==> config.mk <==
export PLATFORM = asap7
export DESIGN_NAME = text_scan_gen
export DESIGN_NICKNAME = d
export VERILOG_FILES = /design/src/rtl/text_scan_gen.sv
export SDC_FILE = /design/constraint.sdc
export NUM_CORES = 1
export LEC_CHECK = 0
export BUFFER_PORTS_ARGS = -buffer_cell BUFx2_ASAP7_75t_R
export CAP_MARGIN = 40
export CORE_ASPECT_RATIO = 0.6
export CORE_MARGIN = 0.5
export CORE_UTILIZATION = 25
export CORNER = BC
export CTS_BUF_LIST = BUFx2_ASAP7_75t_R
export CTS_CLUSTER_SIZE = 40
export DETAILED_ROUTE_END_ITERATION = 10
export MAX_ROUTING_LAYER = M5
export PLACE_DENSITY = 0.47
export REMOVE_ABC_BUFFERS = 1
export SYNTH_ARGS = -nofsm -noshare
export SYNTH_HDL_FRONTEND = slang
export SYNTH_SLANG_ARGS = --single-unit
==> constraint.sdc <==
# times in ps, capacitances in fF
create_clock -name i_clk -period 520 [get_ports i_clk]
set_clock_uncertainty 10 [all_clocks]
set_input_delay 78 -clock i_clk [delete_from_list [all_inputs] [get_ports i_clk]]
set_output_delay 78 -clock i_clk [all_outputs]
set_load 2 [all_outputs]
==> src/rtl/text_scan_gen.sv <==
// text_scan_gen: raster timing plus text-cell scan coordinates.
// Every output is registered from next-state counter values, so all
// outputs describe the same (o_hcount, o_vcount) in the same cycle.
module text_scan_gen #(
  parameter int H_ACTIVE     = 640,
  parameter int H_FP         = 16,
  parameter int H_SYNC       = 96,
  parameter int H_BP         = 48,
  parameter int V_ACTIVE     = 480,
  parameter int V_FP         = 10,
  parameter int V_SYNC       = 2,
  parameter int V_BP         = 33,
  parameter int HSZ          = 10,
  parameter int VSZ          = 10,
  parameter int GLYPH_W      = 8,
  parameter int GLYPH_H      = 8,
  parameter int COL_W        = 7,
  parameter int ROW_W        = 6,
  parameter bit SYNC_POL     = 1'b0,
  parameter int BLINK_FRAMES = 30,
  localparam int CXW = (GLYPH_W > 1) ? $clog2(GLYPH_W) : 1,
  localparam int GRW = (GLYPH_H > 1) ? $clog2(GLYPH_H) : 1
) (
  input  logic             i_clk,
  input  logic             i_rst,
  input  logic             i_scroll_we,
  input  logic [ROW_W-1:0] i_scroll_row,
  output logic [HSZ-1:0]   o_hcount,
  output logic [VSZ-1:0]   o_vcount,
  output logic             o_de,
  output logic             o_hsync,
  output logic             o_vsync,
  output logic [CXW-1:0]   o_cell_x,
  output logic [GRW-1:0]   o_glyph_row,
  output logic [COL_W-1:0] o_text_col,
  output logic [ROW_W-1:0] o_text_row,
  output logic             o_line_start,
  output logic             o_frame_start,
  output logic             o_blink
);

  localparam int H_TOTAL   = H_ACTIVE + H_FP + H_SYNC + H_BP;
  localparam int V_TOTAL   = V_ACTIVE + V_FP + V_SYNC + V_BP;
  localparam int TEXT_COLS = H_ACTIVE / GLYPH_W;
  localparam int TEXT_ROWS = V_ACTIVE / GLYPH_H;
  localparam int BCW       = $clog2(BLINK_FRAMES + 1);

  localparam logic [HSZ-1:0]   H_LAST  = HSZ'(H_TOTAL - 1);
  localparam logic [VSZ-1:0]   V_LAST  = VSZ'(V_TOTAL - 1);
  localparam logic [HSZ-1:0]   H_ACT   = HSZ'(H_ACTIVE);
  localparam logic [VSZ-1:0]   V_ACT   = VSZ'(V_ACTIVE);
  localparam logic [HSZ-1:0]   HS_BEG  = HSZ'(H_ACTIVE + H_FP);
  localparam logic [HSZ-1:0]   HS_END  = HSZ'(H_ACTIVE + H_FP + H_SYNC);
  localparam logic [VSZ-1:0]   VS_BEG  = VSZ'(V_ACTIVE + V_FP);
  localparam logic [VSZ-1:0]   VS_END  = VSZ'(V_ACTIVE + V_FP + V_SYNC);
  localparam logic [CXW-1:0]   CX_LAST = CXW'(GLYPH_W - 1);
  localparam logic [GRW-1:0]   GR_LAST = GRW'(GLYPH_H - 1);
  localparam logic [ROW_W:0]   TR_C    = (ROW_W+1)'(TEXT_ROWS);
  localparam logic [BCW-1:0]   BF_LAST = BCW'(BLINK_FRAMES - 1);

  // Parameter sanity: refuse to elaborate configurations the counters cannot represent.
  if ((H_ACTIVE % GLYPH_W) != 0 || (V_ACTIVE % GLYPH_H) != 0) begin : g_bad_glyph
    $error("text_scan_gen: active size not a multiple of glyph size");
  end
  if (H_BP == 0 || V_BP == 0) begin : g_bad_bp
    $error("text_scan_gen: back porch must be non-zero");
  end
  if (H_TOTAL > (1 << HSZ) || V_TOTAL > (1 << VSZ)) begin : g_bad_cnt
    $error("text_scan_gen: counter width too small for total size");
  end
  if (TEXT_COLS > (1 << COL_W) || TEXT_ROWS > (1 << ROW_W)) begin : g_bad_text
    $error("text_scan_gen: text column/row width too small");
  end
  if (BLINK_FRAMES < 1) begin : g_bad_blink
    $error("text_scan_gen: BLINK_FRAMES must be at least 1");
  end

  logic [HSZ-1:0]   r_hcount, w_h_nxt;
  logic [VSZ-1:0]   r_vcount, w_v_nxt;
  logic             r_de, r_hsync, r_vsync, r_line_start, r_frame_start, r_blink;
  logic [CXW-1:0]   r_cell_x, w_cx_nxt;
  logic [COL_W-1:0] r_text_col, w_col_nxt;
  logic [GRW-1:0]   r_glyph_row, w_gr_nxt;
  logic [ROW_W-1:0] r_raw_row, w_raw_nxt;
  logic [ROW_W-1:0] r_text_row, w_tr_nxt;
  logic [ROW_W-1:0] r_pend, r_scroll, w_scr_nxt;
  logic [BCW-1:0]   r_fcnt;
  logic             w_hwrap, w_h_act, w_v_act, w_frame, w_hs_act, w_vs_act;
  logic [ROW_W:0]   w_sum;

  // Next raster position and the decode derived from it.
  always_comb begin
    w_hwrap  = (r_hcount == H_LAST);
    w_h_nxt  = w_hwrap ? '0 : r_hcount + 1'b1;
    w_v_nxt  = r_vcount;
    if (w_hwrap) w_v_nxt = (r_vcount == V_LAST) ? '0 : r_vcount + 1'b1;
    w_h_act  = (w_h_nxt < H_ACT);
    w_v_act  = (w_v_nxt < V_ACT);
    w_frame  = (w_h_nxt == '0) && (w_v_nxt == '0);
    w_hs_act = (w_h_nxt >= HS_BEG) && (w_h_nxt < HS_END);
    w_vs_act = (w_v_nxt >= VS_BEG) && (w_v_nxt < VS_END);
  end

  // Horizontal cell counters step with the pixel; cleared outside the active width.
  always_comb begin
    w_cx_nxt  = '0;
    w_col_nxt = '0;
    if (w_h_act && w_h_nxt != '0) begin
      if (r_cell_x == CX_LAST) begin
        w_col_nxt = r_text_col + 1'b1;
      end else begin
        w_cx_nxt  = r_cell_x + 1'b1;
        w_col_nxt = r_text_col;
      end
    end
  end

  // Vertical cell counters step only at a line wrap; cleared in vertical blanking.
  always_comb begin
    w_gr_nxt  = r_glyph_row;
    w_raw_nxt = r_raw_row;
    if (!w_v_act) begin
      w_gr_nxt  = '0;
      w_raw_nxt = '0;
    end else if (w_hwrap) begin
      if (w_v_nxt == '0) begin
        w_gr_nxt  = '0;
        w_raw_nxt = '0;
      end else if (r_glyph_row == GR_LAST) begin
        w_gr_nxt  = '0;
        w_raw_nxt = r_raw_row + 1'b1;
      end else begin
        w_gr_nxt  = r_glyph_row + 1'b1;
      end
    end
  end

  // Scrolled row: the frame-start edge already sees the newly latched scroll value.
  always_comb begin
    w_scr_nxt = w_frame ? r_pend : r_scroll;
    w_sum     = {1'b0, w_raw_nxt} + {1'b0, w_scr_nxt};
    if (w_sum >= TR_C) w_sum = w_sum - TR_C;
    w_tr_nxt  = w_v_act ? w_sum[ROW_W-1:0] : '0;
  end

  // All registered state: counters, decoded outputs, scroll and blink.
  always_ff @(posedge i_clk) begin
    if (i_rst) begin
      r_hcount      <= H_LAST;
      r_vcount      <= V_LAST;
      r_de          <= 1'b0;
      r_hsync       <= ~SYNC_POL;
      r_vsync       <= ~SYNC_POL;
      r_cell_x      <= '0;
      r_text_col    <= '0;
      r_glyph_row   <= '0;
      r_raw_row     <= '0;
      r_text_row    <= '0;
      r_line_start  <= 1'b0;
      r_frame_start <= 1'b0;
      r_blink       <= 1'b0;
      r_pend        <= '0;
      r_scroll      <= '0;
      r_fcnt        <= '0;
    end else begin
      r_hcount      <= w_h_nxt;
      r_vcount      <= w_v_nxt;
      r_de          <= w_h_act && w_v_act;
      r_hsync       <= w_hs_act ? SYNC_POL : ~SYNC_POL;
      r_vsync       <= w_vs_act ? SYNC_POL : ~SYNC_POL;
      r_cell_x      <= w_cx_nxt;
      r_text_col    <= w_col_nxt;
      r_glyph_row   <= w_gr_nxt;
      r_raw_row     <= w_raw_nxt;
      r_text_row    <= w_tr_nxt;
      r_line_start  <= (w_h_nxt == '0);
      r_frame_start <= w_frame;
      r_scroll      <= w_scr_nxt;
      if (i_scroll_we && ({1'b0, i_scroll_row} < TR_C)) r_pend <= i_scroll_row;
      if (w_frame) begin
        if (r_fcnt == BF_LAST) begin
          r_fcnt  <= '0;
          r_blink <= ~r_blink;
        end else begin
          r_fcnt  <= r_fcnt + 1'b1;
        end
      end
    end
  end

  assign o_hcount      = r_hcount;
  assign o_vcount      = r_vcount;
  assign o_de          = r_de;
  assign o_hsync       = r_hsync;
  assign o_vsync       = r_vsync;
  assign o_cell_x      = r_cell_x;
  assign o_text_col    = r_text_col;
  assign o_glyph_row   = r_glyph_row;
  assign o_text_row    = r_text_row;
  assign o_line_start  = r_line_start;
  assign o_frame_start = r_frame_start;
  assign o_blink       = r_blink;

endmodule

After elaboration in Yosys (flattened, before gate mapping)
Cells that the tools add are included.

cells by class
  add/sub/neg operators = 9
  $lt $le $gt $ge = 8
  equality and inequality tests = 5
  multiplexer cells = 14
  bitwise logic cells = 3
  reductions and logical operators = 13

operators by type and width
  cell                     count
  $mux W6                  6
  $mux W10                 3
  $add A10 B1 Y10 const B  2
  $eq A10 B10 Y1 const B   2
  $logic_not A10 Y1        2
  $lt A10 B10 Y1 const B   2
  $lt A10 B9 Y1 const B    2
  $ge A10 B10 Y1 const B   1
  $ge A10 B9 Y1 const B    1
  $reduce_bool A10 Y1      1
  $add A6 B6 Y7            1
  $add A7 B1 Y7 const B    1
  $ge A7 B6 Y1 const B     1
  $add A3 B1 Y3 const B    2
  $add A6 B1 Y6 const B    1
  $eq A3 B3 Y1 const B     2
  $logic_and A1 B1 Y1      6
  $lt A6 B6 Y1 const B     1
  $mux W3                  2
  $sub A6 B6 Y6 const B    1
  $add A5 B1 Y5 const B    1
  $eq A5 B5 Y1 const B     1
  $mux W5                  1
  $reduce_or A2 Y1         2
  other kinds (4)          7

storage, ports and cells
  bits in registers = 68
  input port bits = 9
  output and inout bits = 45
  word-level logic and storage cells = 68

Depth between registers and ports, before layout
Gate-level depths: netlist of run 1.

  depth after elaboration = 10
  depth in mapped cells = 17
  mapped depth without buffers = 14

Worst setup path before layout of run 1
Ideal clock, no wire load.

  kind = reg2reg
  start = register r_hcount[4] (netlist: o_hcount[4])
  end = register r_text_row[2] (netlist: o_text_row[2])
  setup time = 15.2 ps
  arrival time = 402.7 ps
  data required time = 494.8 ps
  setup slack = 92.1 ps
  stages on the path, launching flop included = 16
  path buffers = 1
  period minus slack after synthesis = 427.9 ps
  cells stage by stage = DFFHQNx1 > OR5x2 > OR4x2 > BUFx6f > NOR2x2 > OA222x2 > AND5x2 > OA21x2 > AND2x2 > FAx1 > MAJx2 > MAJx2 > AO221x2 > OA21x2 > XNOR2x2 > AND3x2

on the way
  word-level cells in the longest chain between the ends = 9
  elaborated cells on any way between the ends = 18
  those cells by class = add/sub: 3; order compare: 2; eq/ne: 1; mux: 7; bitwise: 1; reduce/logical: 4

RTL lines
  item                                                                     line  source
  start: declaration                                                       78    logic [HSZ-1:0] r_hcount, w_h_nxt;
  start signal: assignment                                                 166   r_hcount <= w_h_nxt;
  parallel branches: the longest is 9 deep, another holds $add A10 B1 Y10  --
  end signal: assignment                                                   175   r_text_row <= w_tr_nxt;
  end: declaration                                                         85    logic [ROW_W-1:0] r_text_row, w_tr_nxt;

Several ways; the timed one is not identified.
A chain may end at the register's enable or synchronous reset.

Worst setup path in the final report of run 1
  start = register r_hcount[0] (netlist: o_hcount[0])
  end = register r_text_row[2] (netlist: o_text_row[2])

Same word-level chain as after synthesis.

==> results.md, run 1 <==
- Status: complete, no violations
- Critical path class: flip-flop to flip-flop
- Share of cells above drive strength 1: between 40% and 50%
- Unrepaired setup endpoints after global routing: false
- Largest fanout on the critical path: 14
- Placed inst area: 60.3 µm²
- Synth top cells by count: 68 x DFFHQNx1, 68 x INVx1, 30 x AND3x1
- Final setup margin: ~57 ps
- M4 WL: 72 µm
- Netlist cell types: 50
- Row cnt: 42
- P&R area growth vs syn: 10.6%
- Critical path arrival: between 400 and 500 ps
- I/O pin count: between 50 and 60
- Adder-Cell Fraction of Synth Area: about 1.1%
- Crit-path max cell delay: around 54 ps
- H-tree depth: 3
- Core Util, Final: ~28%
- Register area: slightly below 20 µm²
- Gpl congestion: 0.583
- P_leak: around 41 nW
- Crit path cell chain: OR5x2, OR4x2, BUFx3, OA21x2, AO21x1, OR5x1, OA21x2, AND2x2, FAx1, MAJx2, MAJx2, AO221x2, OA21x2, XNOR2x2, AND3x2
- Seq/Total Area, Yosys: 35.7%
- Largest net degree at the start of global routing: 29
- Area leader, netlist: DFFHQNx1
- Final Cycle Share: 89.0%
- Detailed Place HPWL: around 850 µm
- Drt drc: 0
- Worst-case clock buffer depth: 2
- Clock root buffer: BUFx2
- Die height: between 10 and 15 µm
- CTS buffer count: 9
- HP Class: flip-flop to flip-flop
- Setup bufs post-CTS: 0
- Die W: slightly above 20 µm
- Starting Density: between 20% and 30%
- First-pass GRT wire length: 1780 µm
- Vias in the first global route: 3590
- Yosys reg bits: 68
- Slowest-stage cell, CP: OR4x2
- Fill count: 992
- Pwr per Cell Area: 7820 nW/µm²
- CTS tree: done
- Synth Cell Area: between 50 and 60 µm²
- Clock sinks: a little under 70
- CTS-repair resized insts: 0
- WL M3: 435 µm
- Wirelength, routed: between 1000 and 1500 µm
- Combinational family with the most area after synthesis: simple AND/OR/NAND/NOR gates
- DR WL/cell: ~1.9 µm
- Synth Instances: around 440
- Global route overflow: 0
- CP most frequent cell: OA21x2
- PortBufs: 53
- Top cell type's share of synthesized area: 35.7%
- Async S/R FF share, synth: 0%
- Iter 0 DRT Violations: slightly above 100
- Max-slew violation count: 0
- Ant. Diodes: 0
- Fmax: around 2200 MHz
- Yosys warning total: 1
- Top post-synthesis cells by area: DFFHQNx1 36%, INVx1 5.4%, AND3x1 4.7%, XNOR2x2 4.6%, AND2x2 4.1%
- DRT Pass-1 Iters: 3
- Die Area: approximately 250 µm²
- Minimum clock period after layout: between 400 and 500 ps
- Hold Fails Final Rpt: 0
- Hold Buf Count CTS: 0
- Worst VDD drop: ~0.0016 V
- Crit start category: flip-flop
- Cell area after layout: between 60 and 70 µm²
- Worst EP required: between 500 and 600 ps
- Worst setup EP type: flip-flop
- Compound-Gate Fraction of Synth Area: ~16%
- Simple-Gate Fraction of Synth Area: roughly a third
- Final Setup Violations: 0
- Vias per cell: between 6 and 7
- Rel. slew slack: between 70 and 80%
- Clock Latency Late Sink: ~47 ps
- Nets: between 500 and 600
- Tot GR Track Use: under 10%
- Routed Antenna Nets: 0
- Vias: between 3000 and 4000
- Post-synthesis xor/xnor area fraction: 6.38%
- Post-place setup slack: roughly 60 ps
- Syn Area/Cell: between 0.1 and 0.15 µm²
- DRT M2 WL: 574 µm
- Setup_tns: 0 ps
- Post-synth top flop: DFFHQNx1
- Multi-input logic area: 30.8 µm²
- Core area: 217 µm²
- MaxCap Viol Count: 0
- Worst slew pin tran: approximately 76 ps
- Clock slew at reported path FFs: 27 ps
[layout make-up]
type / instances / share of cell area [%]
multi-input combinational: 287 / 50.2
tap: 84 / 3.99
clock buffer: 10 / 1.19
inverter: 69 / 4.94
clock inverter: 5 / 0.593
sequential: 68 / 32.3
timing repair buffer: 57 / 6.86
[where the power goes]
group / total [W] / switching (W) / internal, W
clock network: 0.000104 / 0.0000739 / 0.0000303
logic: 0.000149 / 0.0000839 / 0.0000653
registers: 0.000227 / 0.0000137 / 0.000213
[kinds of logic after synthesis]
family	Yosys count
fa+ha+maj	4
simple gates	180
xor+xnor	22
buf+inv	88
compound gates	81
flops	68
[flip-flops by register name (all words and copies together) (netlist names), 3 cells and up]
signal,count
o_text_row,6
o_glyph_row,3
o_vcount,10
o_text_col,7
r_pend,6
o_cell_x,3
r_scroll,6
r_raw_row,6
r_fcnt,5
o_hcount,10
[through the flow]
step | total power (W) | std cells | hold WS [ps]
after floorplan | 0.000352 | 424 | 35.5
after global placement | 0.000385 | 565 | 37.5
after detailed placement | 0.000385 | 565 | 38.0
after CTS | 0.000484 | 580 | 37.8
after global routing | 0.000499 | 580 | 35.5
final | 0.000481 | 580 | 39.1
[worst max-delay path: cells and delay by family (launching register included)]
kind | cells | cell delay (ps)
buf+inv | 1 | 29
compound gates | 5 | 103
simple gates | 5 | 170
xor+xnor | 1 | 21
fa+ha+maj | 3 | 63
flops | 1 | 53
[worst paths after layout]
path	slack (ps)	depth (start not counted)	start	endpoint
worst max-delay path	57	15	o_hcount[0]$_SDFF_PP1_	o_text_row[2]$_SDFF_PP0_
worst min register to register	39	2	r_pend[5]$_SDFFE_PP0P_	r_pend[5]$_SDFFE_PP0P_
worst min-delay path	39	2	r_pend[5]$_SDFFE_PP0P_	r_pend[5]$_SDFFE_PP0P_
worst max register to register	57	15	o_hcount[0]$_SDFF_PP1_	o_text_row[2]$_SDFF_PP0_
[routing by layer]
metal / share of wire, % / track usage (%) / up-vias
M1: - / - / 1598
M2: 52 / 15.0 / 2096
M3: 39 / 8.53 / 157
M4: 6.5 / 2.06 / 43
M5: 2.3 / 1.25 / 0
M6: 0 / - / 0
M7: 0 / - / -
[placed cells by master, fill, tap and decap left out, types with 13 or more instances in the layout]
master	synthesis	layout
AND2x2	26	26
AND3x1	30	30
AO21x1	21	21
BUFx2	9	63
DFFHQNx1	68	68
INVx1	68	68
NAND2x1	21	21
NOR2x1	24	24
OA211x2	13	13
OA21x2	20	20
OR2x2	13	13
OR3x1	13	13
XNOR2x2	16	16
(Power assumes the default switching activity.)
==> run 2: changes to the inputs <==
==> constraint.sdc (replaced) <==
# times in ps, capacitances in fF
create_clock -name i_clk -period 480 [get_ports i_clk]
set_clock_uncertainty 10 [all_clocks]
set_input_delay 72 -clock i_clk [delete_from_list [all_inputs] [get_ports i_clk]]
set_output_delay 72 -clock i_clk [all_outputs]
set_load 2 [all_outputs]
==> results.md, run 2 (synthesis results as in run 1) <==
- Status: complete, no violations
- Setup bufs post-CTS: 0 (unchanged)
- Ant. Diodes: 0 (unchanged)
- Wirelength, routed: 1130 µm (+2.2%)
- Hold Fails Final Rpt: 0 (unchanged)
- Worst setup EP type: flip-flop
- Nets: 510 (+1.6%)
- Top Metal Used: M5
- I/O pin count: 54 (unchanged)
- HP Class: input pin to flip-flop
- P_leak: 42.5 nW (+2.7%)
- Worst VDD drop: 0.00173 V (+10%)
- Most frequent cells in the layout: 68 x INVx1, 68 x DFFHQNx1, 62 x BUFx2
- Routed Antenna Nets: 0 (unchanged)
- WL M3: 430 µm (-1.1%)
- Core area: 217 µm² (unchanged)
- Die Area: 254 µm² (unchanged)
- DRT Pass-1 Iters: 3 (unchanged)
- Detailed Place HPWL: 869 µm (+1.8%)
- CP delay by family, top: simple AND/OR/NAND/NOR gates
- Final setup margin: 21.2 ps (-35.8 ps)
- Cell area after layout: 62.3 µm² (+1.4%)
- Vias: 3916 (+0.56%)
- CTS-repair resized insts: 0 (unchanged)
- P&R area growth vs syn: 12.1%
- Final Setup Violations: 0 (unchanged)
- DR WL/cell: 1.92 µm (+0.61%)
- Minimum clock period after layout: 459 ps (-4.18 ps)
- CTS tree: done
- Global route overflow: 0 (unchanged)
- Final Cycle Share: 95.6% (+6.5 points)
- Share of cells above drive strength 1: 41.2% (+1.1 points)
- Worst slew pin tran: 77.9 ps (+1.53 ps)
- PortBufs: 53 (unchanged)
- Iter 0 DRT Violations: 90 (-13%)
- CTS buffer count: 9 (unchanged)
- DRT M2 WL: 595 µm (+3.7%)
- Drt drc: 0 (unchanged)
- Clock slew at reported path FFs: 30 ps (+2 ps)
- Crit start category: flip-flop
- Worst EP required: 511 ps (-39 ps)
- Clock Latency Late Sink: 49 ps (+2 ps)
- Crit path cell chain: OR5x2, OR4x2, OR3x2, AO32x1, AND5x2, OA21x2, AND2x2, FAx1, MAJx2, MAJx2, AO221x2, OA21x2, XNOR2x2, AND3x2
- FF-to-FF setup slack: 21 ps (-36 ps)
- Tot GR Track Use: 7.16% (+0.12 points)
- Worst path bufs/invs: 0 (-1)
- Clock root buffer: BUFx2
- Die height: 12.5 µm (unchanged)
- Max-slew violation count: 0 (unchanged)
- Fmax: 2180 MHz (+0.91%)
- Post-place setup slack: 22.1 ps (-36.3 ps)
- Largest fanout on the critical path: 14 (unchanged)
- First-pass GRT wire length: 1780 µm (-0.22%)
- H-tree depth: 3 (unchanged)
- Slowest-stage cell, CP: OR4x2
- Rel. slew slack: 75.7% (-0.48 points)
- Vias per cell: 6.65 (-0.97%)
- Clock sinks: 68 (unchanged)
- MaxCap Viol Count: 0 (unchanged)
- Critical path class: flip-flop to flip-flop
- Unrepaired setup endpoints after global routing: false
- Critical path arrival: 489 ps (-3 ps)
- Setup_tns: 0 ps (unchanged)
- M4 WL: 81 µm (+13%)
- Hold WS: 30.0 ps (-9.05 ps)
- Crit-path max cell delay: 54 ps (about the same)
- Starting Density: 25.6% (unchanged)
- Die W: 20.2 µm (unchanged)
- Core Util, Final: 28.7% (+0.39 points)
- Gpl congestion: 0.575 (-1.3%)
- Largest net degree at the start of global routing: 29 (unchanged)
- Pwr per Cell Area: 8550 nW/µm² (+9.4%)
- Vias in the first global route: 3527 (-1.8%)
- Placed inst area: 61.1 µm² (+1.3%)
- Hold Buf Count CTS: 0 (unchanged)
- Row cnt: 42 (unchanged)
- Worst-case clock buffer depth: 2 (unchanged)
## run 2: changes by cell type in the layout (fill, tap and decap cells not counted)
cell | previous run | this run
BUFx3 | 4 | 11
INVx4 | 1 | 2
INVx3 | 0 | 1
BUFx6f | 0 | 1
BUFx2 | 63 | 62
## run 2: final timing paths
check	start	to	depth (start not counted)
hold / removal	i_scroll_row[1]	r_pend[1]$_SDFFE_PP0P_	2
setup / recovery	o_hcount[3]$_SDFF_PP1_	o_text_row[2]$_SDFF_PP0_	14
setup reg to reg	o_hcount[3]$_SDFF_PP1_	o_text_row[2]$_SDFF_PP0_	14
hold reg to reg	o_text_col[5]$_SDFFE_PP0P_	o_text_col[5]$_SDFFE_PP0P_	2
## run 2: report_power, final
group          total (W)  switching, W  internal, W
clock network   0.000119     0.0000858    0.0000328
logic           0.000173     0.0000974    0.0000753
registers       0.000241     0.0000102     0.000231
## run 2: per-layer routing
metal / up-vias / track usage, %
M6: 0 / -
M2: 2093 / 15.9
M1: 1612 / -
M3: 172 / 8.02
M5: 0 / 1.31
M4: 39 / 2.19
M7: - / -
## run 2: metrics by stage
step | std cells | total power, W
after floorplan | 424 | 0.000382
after global placement | 573 | 0.000424
after detailed placement | 573 | 0.000423
after CTS | 589 | 0.000538
after global routing | 589 | 0.000552
final | 589 | 0.000533
## run 2: area by class of cell
type / instances / area [µm²]
clock buffers: 9 / 0.656
clock inverters: 7 / 0.525
fillers: 982 / 155
inverters: 69 / 3.03
multi-input cells: 287 / 30.8
flip-flops and latches: 68 / 19.8
well taps: 84 / 2.45
repair buffers: 65 / 4.97
## run 2: worst reg2reg max path: stages, from the launching register on
cell	delay (ps)
DFFHQNx1	49
OR5x2	49
OR4x2	54
OR3x2	38
AO32x1	28
AND5x2	30
OA21x2	25
AND2x2	17
FAx1	21
MAJx2	24
MAJx2	19
AO221x2	27
OA21x2	20
XNOR2x2	22
AND3x2	20
==> run 3: changes to the inputs <==
--- a/config.mk
+++ b/config.mk
@@ -5,7 +5,7 @@
 export SDC_FILE = /design/constraint.sdc
 export NUM_CORES = 1
 export LEC_CHECK = 0
-export BUFFER_PORTS_ARGS = -buffer_cell BUFx2_ASAP7_75t_R
+export BUFFER_PORTS_ARGS = -buffer_cell BUFx4_ASAP7_75t_R
 export CAP_MARGIN = 40
 export CORE_ASPECT_RATIO = 0.6
 export CORE_MARGIN = 0.5
==> results.md, run 3 (synthesis results as in run 1) <==
- Post-Layout Cell Count: 588 (-0.17%)
- Crit path cell chain: OR5x2, OR4x2, BUFx3, NOR2x2, OA222x2, AND5x2, OA21x2, AND2x2, FAx1, MAJx2, MAJx2, AO221x2, OA21x2, XNOR2x2, AND3x2
- Vias: 3905 (-0.28%)
- Unrepaired setup endpoints after global routing: false
- CP delay by family, top: simple AND/OR/NAND/NOR gates
- MaxCap Viol Count: 0 (unchanged)
- I/O pin count: 54 (unchanged)
- Worst setup EP type: flip-flop
- Die Area: 254 µm² (unchanged)
- Starting Density: 25.6% (unchanged)
- Final Setup Violations: 0 (unchanged)
- Core area: 217 µm² (unchanged)
- Vias in the first global route: 3611 (+2.4%)
- Final Cycle Share: 94.0% (-1.6 points)
- Minimum clock period after layout: 451 ps (-7.75 ps)
- Worst-case clock buffer depth: 2 (unchanged)
- Critical Path Start: o_hcount[3]$_SDFF_PP1_
- Row cnt: 42 (unchanged)
- Hold Crit Start: i_rst
- CTS-repair resized insts: 0 (unchanged)
- Setup_tns: 0 ps (unchanged)
- P&R area growth vs syn: 14.7%
- HP Class: input pin to flip-flop
- First-pass GRT wire length: 1800 µm (+1.3%)
- Routed Antenna Nets: 0 (unchanged)
- Largest fanout on the critical path: 9 (-5)
- Status: complete, no violations
- Clock slew at reported path FFs: 28 ps (about the same)
- Worst VDD drop: 0.00200 V (+15%)
- Nets: 510 (unchanged)
- Fill count: 982 (unchanged)
- Clock root buffer: BUFx2
- PortBufs: 53 (unchanged)
- Hold Fails Final Rpt: 0 (unchanged)
- Slowest-stage cell, CP: DFFHQNx1
- Drt drc: 0 (unchanged)
- Placed Cells: 573 (unchanged)
- Die W: 20.2 µm (unchanged)
- Hold WS: 36.0 ps (+5.94 ps)
- Worst slew pin tran: 61.0 ps (-16.9 ps)
- Tot GR Track Use: 7.17% (+0.014 points)
- CTS tree: done
- Share of cells above drive strength 1: 41.1% (-0.12 points)
- P_leak: 44.7 nW (+5.3%)
- Detailed Place HPWL: 865 µm (-0.45%)
- Worst path bufs/invs: 1 (+1)
- Ant. Diodes: 0 (unchanged)
- H-tree depth: 3 (unchanged)
- Most frequent cells in the layout: 68 x INVx1, 68 x DFFHQNx1, 53 x BUFx4
- Clock sinks: 68 (unchanged)
- Critical path arrival: 481 ps (-9 ps)
- Max-slew violation count: 0 (unchanged)
- Worst EP required: 510 ps (about the same)
- Crit start category: flip-flop
- Global route overflow: 0 (unchanged)
- Fmax: 2220 MHz (+1.7%)
- DR WL/cell: 1.90 µm (-0.80%)
- Iter 0 DRT Violations: 101 (+12%)
- CTS buffer count: 9 (unchanged)
- Setup bufs post-CTS: 0 (unchanged)
- Hold Buf Count CTS: 0 (unchanged)
- Critical path class: flip-flop to flip-flop
- Crit-path max cell delay: 48 ps (-6 ps)
- Die height: 12.5 µm (unchanged)
- Wirelength, routed: 1120 µm (-0.97%)
- Clock Latency Late Sink: 49 ps (about the same)
- Pwr per Cell Area: 8430 nW/µm² (-1.5%)
- R2r startpoint: o_hcount[3]$_SDFF_PP1_
- Multi-input logic area: 30.8 µm² (unchanged)
- Vias per cell: 6.64 (-0.11%)
- Gpl congestion: 0.586 (+1.9%)
- DRT Pass-1 Iters: 2 (-1)
- Largest net degree at the start of global routing: 30 (+3.4%)
- Core Util, Final: 29.3% (+0.67 points)
- Register area: 19.8 µm² (unchanged)
- Rel. slew slack: 80.9% (+5.3 points)
==> run 3: worst reg2reg max path, stage by stage (launching register included) <==
cell and delay (ps):
DFFHQNx1 48, OR5x2 49, OR4x2 44, BUFx3 25, NOR2x2 13, OA222x2 29
AND5x2 35, OA21x2 24, AND2x2 18, FAx1 17, MAJx2 25, MAJx2 21
AO221x2 27, OA21x2 16, XNOR2x2 21, AND3x2 20
==> run 3: cell type report <==
type,instances,area share [%]
Clock buffer,9,1.03
Clock inverter,6,0.778
Inverter,69,4.76
Multi-Input combinational cell,287,48.4
Sequential cell,68,31.1
Tap cell,84,3.84
Timing Repair Buffer,65,10.1
==> run 3: power by group <==
| group | internal, W | switching [W] | total (W) |
|---|---|---|---|
| Clock | 0.0000328 | 0.0000847 | 0.000117 |
| Sequential | 0.000231 | 0.0000109 | 0.000242 |
| Combinational | 0.0000818 | 0.0000957 | 0.000177 |
| Total | 0.000346 | 0.000191 | 0.000537 |
==> run 3: final timing paths <==
check | endpoint | slack, ps | cells after the start
max | o_text_row[2]$_SDFF_PP0_ | 29 | 15
max reg2reg | o_text_row[2]$_SDFF_PP0_ | 29 | 15
min reg2reg | r_pend[2]$_SDFFE_PP0P_ | 39 | 2
min | o_vcount[4]$_SDFF_PP0_ | 36 | 2
==> run 3: metal layers <==
| layer | vias up | wire (µm) | global-route usage, % |
|---|---|---|---|
| M1 | 1611 | - | - |
| M2 | 2074 | 568 | 15.2 |
| M3 | 187 | 446 | 8.50 |
| M4 | 33 | 85 | 2.54 |
| M5 | 0 | 21 | 1.17 |
| M6 | 0 | 0 | - |
| M7 | - | 0 | - |
==> run 3: per-stage QoR <==
stage	total power, W	setup WS [ps]	instance area, µm²
final	0.000537	29.0	63.7
after global routing	0.000559	16.5	63.7
after CTS	0.000542	30.0	63.7
after detailed placement	0.000429	30.3	62.6
after global placement	0.000429	33.7	62.6
after floorplan	0.000382	26.0	53.7
